===== src/rtl/mac_seq_ctrl.sv =====
// Purpose : sequences one C = A*B matrix multiply over external A/B read ports and a C write port.
// Latency : start sampled at cycle 0 -> RUN cycles 1..M*N*K, last c_we at M*N*K+3, done pulse at M*N*K+4.
// Backpressure: none; memories are fixed 1-cycle read latency and the C write port always accepts.
//
// Ports:
//   clk, resetn           clock, asynchronous active-low reset
//   start                 begin an operation (only looked at in IDLE)
//   abort                 cancel a running operation (exists only when MAC_ABORT_EN is defined)
//   busy, done            busy in RUN/DRAIN, one-cycle done pulse in DONE
//   a_re/b_re + addresses read side towards the A and B memories
//   data_in_a/data_in_b   read data, valid one cycle after the matching read enable
//   c_we + addr + c_data  write side towards the C memory
//
// Optional feature macro: MAC_ABORT_EN (adds the abort input and its cancel behaviour).

module mac_seq_ctrl #(
    parameter int M = 2,
    parameter int K = 2,
    parameter int N = 2,
    parameter int DATA_WIDTH_INIT_MATRIX   = 32,
    parameter int DATA_WIDTH_RESULT_MATRIX = 2 * DATA_WIDTH_INIT_MATRIX + $clog2(K),
    localparam int AW_M = (M > 1) ? $clog2(M) : 1,
    localparam int AW_K = (K > 1) ? $clog2(K) : 1,
    localparam int AW_N = (N > 1) ? $clog2(N) : 1
) (
    input  logic                                clk,
    input  logic                                resetn,
    input  logic                                start,
`ifdef MAC_ABORT_EN
    input  logic                                abort,
`endif
    output logic                                busy,
    output logic                                done,
    output logic                                a_re,
    output logic                                b_re,
    output logic [AW_M-1:0]                     a_row_addr,
    output logic [AW_K-1:0]                     a_col_addr,
    output logic [AW_K-1:0]                     b_row_addr,
    output logic [AW_N-1:0]                     b_col_addr,
    input  logic [DATA_WIDTH_INIT_MATRIX-1:0]   data_in_a,
    input  logic [DATA_WIDTH_INIT_MATRIX-1:0]   data_in_b,
    output logic                                c_we,
    output logic [AW_M-1:0]                     c_row_addr,
    output logic [AW_N-1:0]                     c_col_addr,
    output logic [DATA_WIDTH_RESULT_MATRIX-1:0] c_data
);

    localparam int PW = 2 * DATA_WIDTH_INIT_MATRIX;
    localparam int RW = DATA_WIDTH_RESULT_MATRIX;

    // Terminal values of the three loop counters.
    localparam logic [AW_M-1:0] I_LAST = AW_M'(M - 1);
    localparam logic [AW_K-1:0] K_LAST = AW_K'(K - 1);
    localparam logic [AW_N-1:0] J_LAST = AW_N'(N - 1);

    typedef enum logic [1:0] {
        IDLE  = 2'd0,
        RUN   = 2'd1,
        DRAIN = 2'd2,
        DONE  = 2'd3
    } state_t;

    state_t          state;
    logic [1:0]      drain_cnt;
    logic            re_q;
    logic [AW_M-1:0] i_cnt;
    logic [AW_K-1:0] k_cnt;
    logic [AW_N-1:0] j_cnt;

    logic            abort_req;
    logic            abort_hit;
    logic            last_issue;

`ifdef MAC_ABORT_EN
    assign abort_req = abort;
`else
    assign abort_req = 1'b0;
`endif

    // Abort only acts while an operation is in flight; IDLE and DONE ignore it.
    assign abort_hit  = abort_req && ((state == RUN) || (state == DRAIN));
    assign last_issue = (i_cnt == I_LAST) && (j_cnt == J_LAST) && (k_cnt == K_LAST);

    // The read address ports are the loop counters themselves, so they
    // naturally hold their last value whenever the counters stop.
    assign a_re       = re_q;
    assign b_re       = re_q;
    assign a_row_addr = i_cnt;
    assign a_col_addr = k_cnt;
    assign b_row_addr = k_cnt;
    assign b_col_addr = j_cnt;

    // ------------------------------------------------------------------
    // Control FSM: owns state, read enable, loop counters, busy and done.
    // ------------------------------------------------------------------
    always_ff @(posedge clk or negedge resetn) begin
        if (!resetn) begin
            state     <= IDLE;
            drain_cnt <= 2'd0;
            re_q      <= 1'b0;
            i_cnt     <= '0;
            k_cnt     <= '0;
            j_cnt     <= '0;
            busy      <= 1'b0;
            done      <= 1'b0;
        end else begin
            done <= 1'b0;
            case (state)
                IDLE: begin
                    // A start coinciding with abort is treated as not requested.
                    if (start && !abort_req) begin
                        state <= RUN;
                        busy  <= 1'b1;
                        re_q  <= 1'b1;
                        i_cnt <= '0;
                        k_cnt <= '0;
                        j_cnt <= '0;
                    end
                end
                RUN: begin
                    if (abort_hit) begin
                        state <= IDLE;
                        busy  <= 1'b0;
                        re_q  <= 1'b0;
                    end else if (last_issue) begin
                        // Counters stay on the final address for the hold-last behaviour.
                        state     <= DRAIN;
                        re_q      <= 1'b0;
                        drain_cnt <= 2'd0;
                    end else if (k_cnt == K_LAST) begin
                        k_cnt <= '0;
                        if (j_cnt == J_LAST) begin
                            j_cnt <= '0;
                            i_cnt <= i_cnt + AW_M'(1);
                        end else begin
                            j_cnt <= j_cnt + AW_N'(1);
                        end
                    end else begin
                        k_cnt <= k_cnt + AW_K'(1);
                    end
                end
                DRAIN: begin
                    // Three cycles cover the data, product and accumulate stages
                    // of the final issue; its c_we lands in the last DRAIN cycle.
                    if (abort_hit) begin
                        state <= IDLE;
                        busy  <= 1'b0;
                    end else if (drain_cnt == 2'd2) begin
                        state <= DONE;
                        busy  <= 1'b0;
                        done  <= 1'b1;
                    end else begin
                        drain_cnt <= drain_cnt + 2'd1;
                    end
                end
                DONE: begin
                    state <= IDLE;
                end
                default: begin
                    state <= IDLE;
                    busy  <= 1'b0;
                    re_q  <= 1'b0;
                end
            endcase
        end
    end

    // ------------------------------------------------------------------
    // Datapath: tags follow each issue through data (t+1), product (t+2)
    // and accumulate/write (registered at end of t+2, visible at t+3).
    // ------------------------------------------------------------------
    logic            s1_vld, s1_first, s1_last;
    logic [AW_M-1:0] s1_i;
    logic [AW_N-1:0] s1_j;
    logic            s2_vld, s2_first, s2_last;
    logic [AW_M-1:0] s2_i;
    logic [AW_N-1:0] s2_j;
    logic [PW-1:0]   prod;
    logic [RW-1:0]   acc;
    logic [RW-1:0]   prod_ext;
    logic [RW-1:0]   sum;

    // The result width includes $clog2(K) guard bits, so the running sum never overflows.
    always_comb begin
        prod_ext = RW'(prod);
        sum      = s2_first ? prod_ext : (acc + prod_ext);
    end

    always_ff @(posedge clk or negedge resetn) begin
        if (!resetn) begin
            s1_vld     <= 1'b0;
            s1_first   <= 1'b0;
            s1_last    <= 1'b0;
            s1_i       <= '0;
            s1_j       <= '0;
            s2_vld     <= 1'b0;
            s2_first   <= 1'b0;
            s2_last    <= 1'b0;
            s2_i       <= '0;
            s2_j       <= '0;
            prod       <= '0;
            acc        <= '0;
            c_we       <= 1'b0;
            c_row_addr <= '0;
            c_col_addr <= '0;
            c_data     <= '0;
        end else begin
            // Issue stage -> data stage: tags captured from the live counters.
            s1_vld   <= re_q && !abort_hit;
            s1_first <= (k_cnt == '0);
            s1_last  <= (k_cnt == K_LAST);
            s1_i     <= i_cnt;
            s1_j     <= j_cnt;

            // Data stage -> product stage: full-width unsigned product.
            s2_vld   <= s1_vld && !abort_hit;
            s2_first <= s1_first;
            s2_last  <= s1_last;
            s2_i     <= s1_i;
            s2_j     <= s1_j;
            prod     <= PW'(data_in_a) * PW'(data_in_b);

            // Product stage -> accumulator and C write port.
            c_we <= s2_vld && s2_last && !abort_hit;
            if (s2_vld && !abort_hit) begin
                acc <= sum;
                if (s2_last) begin
                    c_row_addr <= s2_i;
                    c_col_addr <= s2_j;
                    c_data     <= sum;
                end
            end
        end
    end

endmodule


===== config.mk =====
export PLATFORM = ihp-sg13g2
export DESIGN_NAME = mac_seq_ctrl
export DESIGN_NICKNAME = d
export VERILOG_FILES = /design/src/rtl/mac_seq_ctrl.sv
export SDC_FILE = /design/constraint.sdc
export NUM_CORES = 2
export LEC_CHECK = 0
export ABC_AREA = 1
export BUFFER_PORTS_ARGS = -buffer_cell sg13g2_buf_2
export CORE_UTILIZATION = 48
export DETAILED_ROUTE_END_ITERATION = 8
export GPL_TIMING_DRIVEN = 0
export HOLD_SLACK_MARGIN = 0.08
export PLACE_DENSITY = 0.72
export SYNTH_ARGS = -nofsm -noshare
export SYNTH_HDL_FRONTEND = slang
export SYNTH_SLANG_ARGS = --single-unit

===== constraint.sdc =====
create_clock -name clk -period 8.3 [get_ports clk]
set_input_delay 1.245 -clock clk [delete_from_list [all_inputs] [get_ports clk]]
set_output_delay 1.245 -clock clk [all_outputs]
set_load 0.1 [all_outputs]

==> out/results.txt <==
Critical path's largest stage delay: 0.35 ns
Area Overhead vs Synth: 4.77%
Drt wl/cell: 23.8 um
Cell count after synthesis: 8194
Resized cells post-CTS: 0
Hold_sp: s1_vld
Clock-pin slew on the worst setup and hold paths: 0.02 ns
Cell Area, Synth: 88000 um^2
Crit path top cell by count: nand2_2
Pre-antenna DRT Iters: 5
Chip width: 463 um
Vias in the first global route: 47860
Worst setup EP type: flip-flop
CTS buffer count: 33
Metal3 WL: 92900 um
Metal4 routed WL: 12300 um
Fmax: 142 MHz
Synth area leaders: xor2_1 (17%), nand2_1 (15%), xnor2_1 (14%)
Worst hold path depth: 0
Wl on Metal2: 98200 um
Max-fanout violation count: 0
Final #Nets: 8641
CTS Hold Buffers Added: 0
Final setup viols: 0
Tcrit/Tclk final: 0.849
Yosys cell types: 35
Max-cap violations: 0
IO Pins: 143
Worst slew pin tran: 0.479 ns
Setup TNS: 0 ns
Seq/Total Area, Yosys: 0.121
Warnings, synthesis: 1
CP arrival: 7.14 ns
Num rows: 112
Pin count of the biggest net entering global routing: 9
Reg2reg start: prod[1]
Synth Net Count: 8261
Area leader, netlist: xor2_1
RSZ-0062 raised after global routing: no
Antenna diode count: 0
Via/cell ratio: 5.84
CTS tree: built
First-pass GRT wire length: 313000 um
Post-DP HPWL: 181000 um
Core area: 181000 um^2
Cells on worst reg2reg path: 51
Avg Cell Area, Syn: 10.7 um^2
Crit path required time: 8.39 ns
Top delay family on crit path: XOR/XNOR gates
Tapcell Cnt: 0
Initial DRC Count: 2888
Die Height: 463 um
Root Driver: buf_16
Top-area cell type share of the netlist area: 0.173
CP Class: primary input to flip-flop
Synth top cells by count: nand2_1 (1762), xor2_1 (1046), xnor2_1 (834), nor2_1 (824), inv_1 (782)
Rel. slew slack: 0.809
TritonCTS Sinks: 217
GRT Total Usage: 0.120
Fraction of layout cells with a size suffix above 1: 0.0610
Synthesized flop and latch total: 217
Post-DRT Antenna Nets: 0
Fill count: 11186
Fin. Hold Viols: 0
CP Launch Type: primary input
Gpl congestion: 0.479
Clock Latency Late Sink: 0.25 ns
Initial Utilization: 0.486
Total grt overflow: 0
Most instantiated library cell after synthesis: nand2_1
Die Area: 214000 um^2
Drt total wl: 204000 um
Slew Viols, Final: 0
Final critical-path required period: 7.04 ns
Outcome: complete, no violations
# H-tree levels: 2
Synth Flop Type: dfrbpq_1
Slowest stage cell on the critical path: buf_1
Port Buffers: 78
HP Class: flip-flop to flip-flop
Clock Tree Buf Depth: 3
Setup Fix Bufs, Post-CTS: 0
Buffers & Inverters on Critical Path: 8
Initial antenna violation count: 9
Vias: 50067
Layout Skew: 0.00444 ns
Hold EP: s2_vld
DRC errors left: 0
CP max FO: 8
Worst R2R End: c_data[62]
Reg2Reg Setup Slack: 3.53 ns
-- area by class of cell --
type,count,area (um^2),area share
multi-input combinational,6817,68800,0.746
sequential,217,10600,0.115
inverter,802,4410,0.0478
buffer,358,4150,0.0450
timing repair buffer,345,2650,0.0287
clock buffer,34,1540,0.0167
clock inverter,1,5.44,0.0000591
-- per-layer routing --
layer	track usage	part of all wire	vias up
Metal1	-	-	26053
Metal2	0.279	0.48	22306
Metal3	0.201	0.46	1642
Metal4	0.00486	0.060	66
Metal5	0.0000787	0.0026	-
-- kinds of logic (layout without fill, tap and decap cells) --
| kind of cell | count (synthesis) | count (layout) | share of synthesized area |
|---|---|---|---|
| compound gates | 1172 | 1172 | 0.130 |
| xor+xnor | 1880 | 1880 | 0.310 |
| buf+inv | 1160 | 1540 | 0.0973 |
| flops | 217 | 217 | 0.121 |
| mux | 19 | 19 | 0.00392 |
| simple gates | 3746 | 3746 | 0.338 |
-- layout by cell type, fill, tap and decap left out, types with 45 or more instances in the layout --
| master | synthesis | routed |
|---|---|---|
| a21o_1 | 182 | 182 |
| a21oi_1 | 707 | 707 |
| and2_1 | 221 | 221 |
| buf_1 | 155 | 422 |
| buf_2 | 107 | 185 |
| buf_4 | 45 | 45 |
| dfrbpq_1 | 217 | 217 |
| inv_1 | 782 | 783 |
| nand2_1 | 1762 | 1762 |
| nand2_2 | 164 | 164 |
| nand2b_1 | 288 | 288 |
| nand3_1 | 189 | 189 |
| nor2_1 | 824 | 824 |
| nor2b_1 | 216 | 216 |
| o21ai_1 | 233 | 233 |
| xnor2_1 | 834 | 834 |
| xor2_1 | 1046 | 1046 |
-- sequential cells by signal, summed over array words and instances (netlist names), 2 cells and up --
name       cells
state          2
acc           65
prod          64
c_data        65
drain_cnt      2
-- worst max path at each step --
| stage | start | cells after the start | slack (ns) | to |
|---|---|---|---|---|
| final | data_in_a[1] | 46 | 1.26 | prod[61] |
| after global routing | data_in_a[1] | 46 | 0.66 | prod[61] |
| after CTS | data_in_a[1] | 46 | 1.25 | prod[61] |
| after detailed placement | data_in_a[1] | 46 | 0.97 | prod[61] |
| after global placement | data_in_a[2] | 41 | 2.20 | prod[61] |
| after floorplan | data_in_a[5] | 48 | 2.95 | prod[60] |
-- metrics by stage --
stage	cell area, um^2	std cells	hold slack [ns]	util	worst slack [ns]
3_5_place_dp	90600	8539	0.184	0.500	0.970
4_1_cts	92200	8574	0.189	0.509	1.25
3_3_place_gp	88700	8272	0.186	0.490	2.20
6_report	92200	8574	0.191	0.509	1.26
2_1_floorplan	88000	8194	0.184	-	2.95
5_1_grt	92200	8574	0.194	0.509	0.660
Power is not shown: default switching activity piles up to over one toggle a cycle in this logic, so the estimate is an artifact.
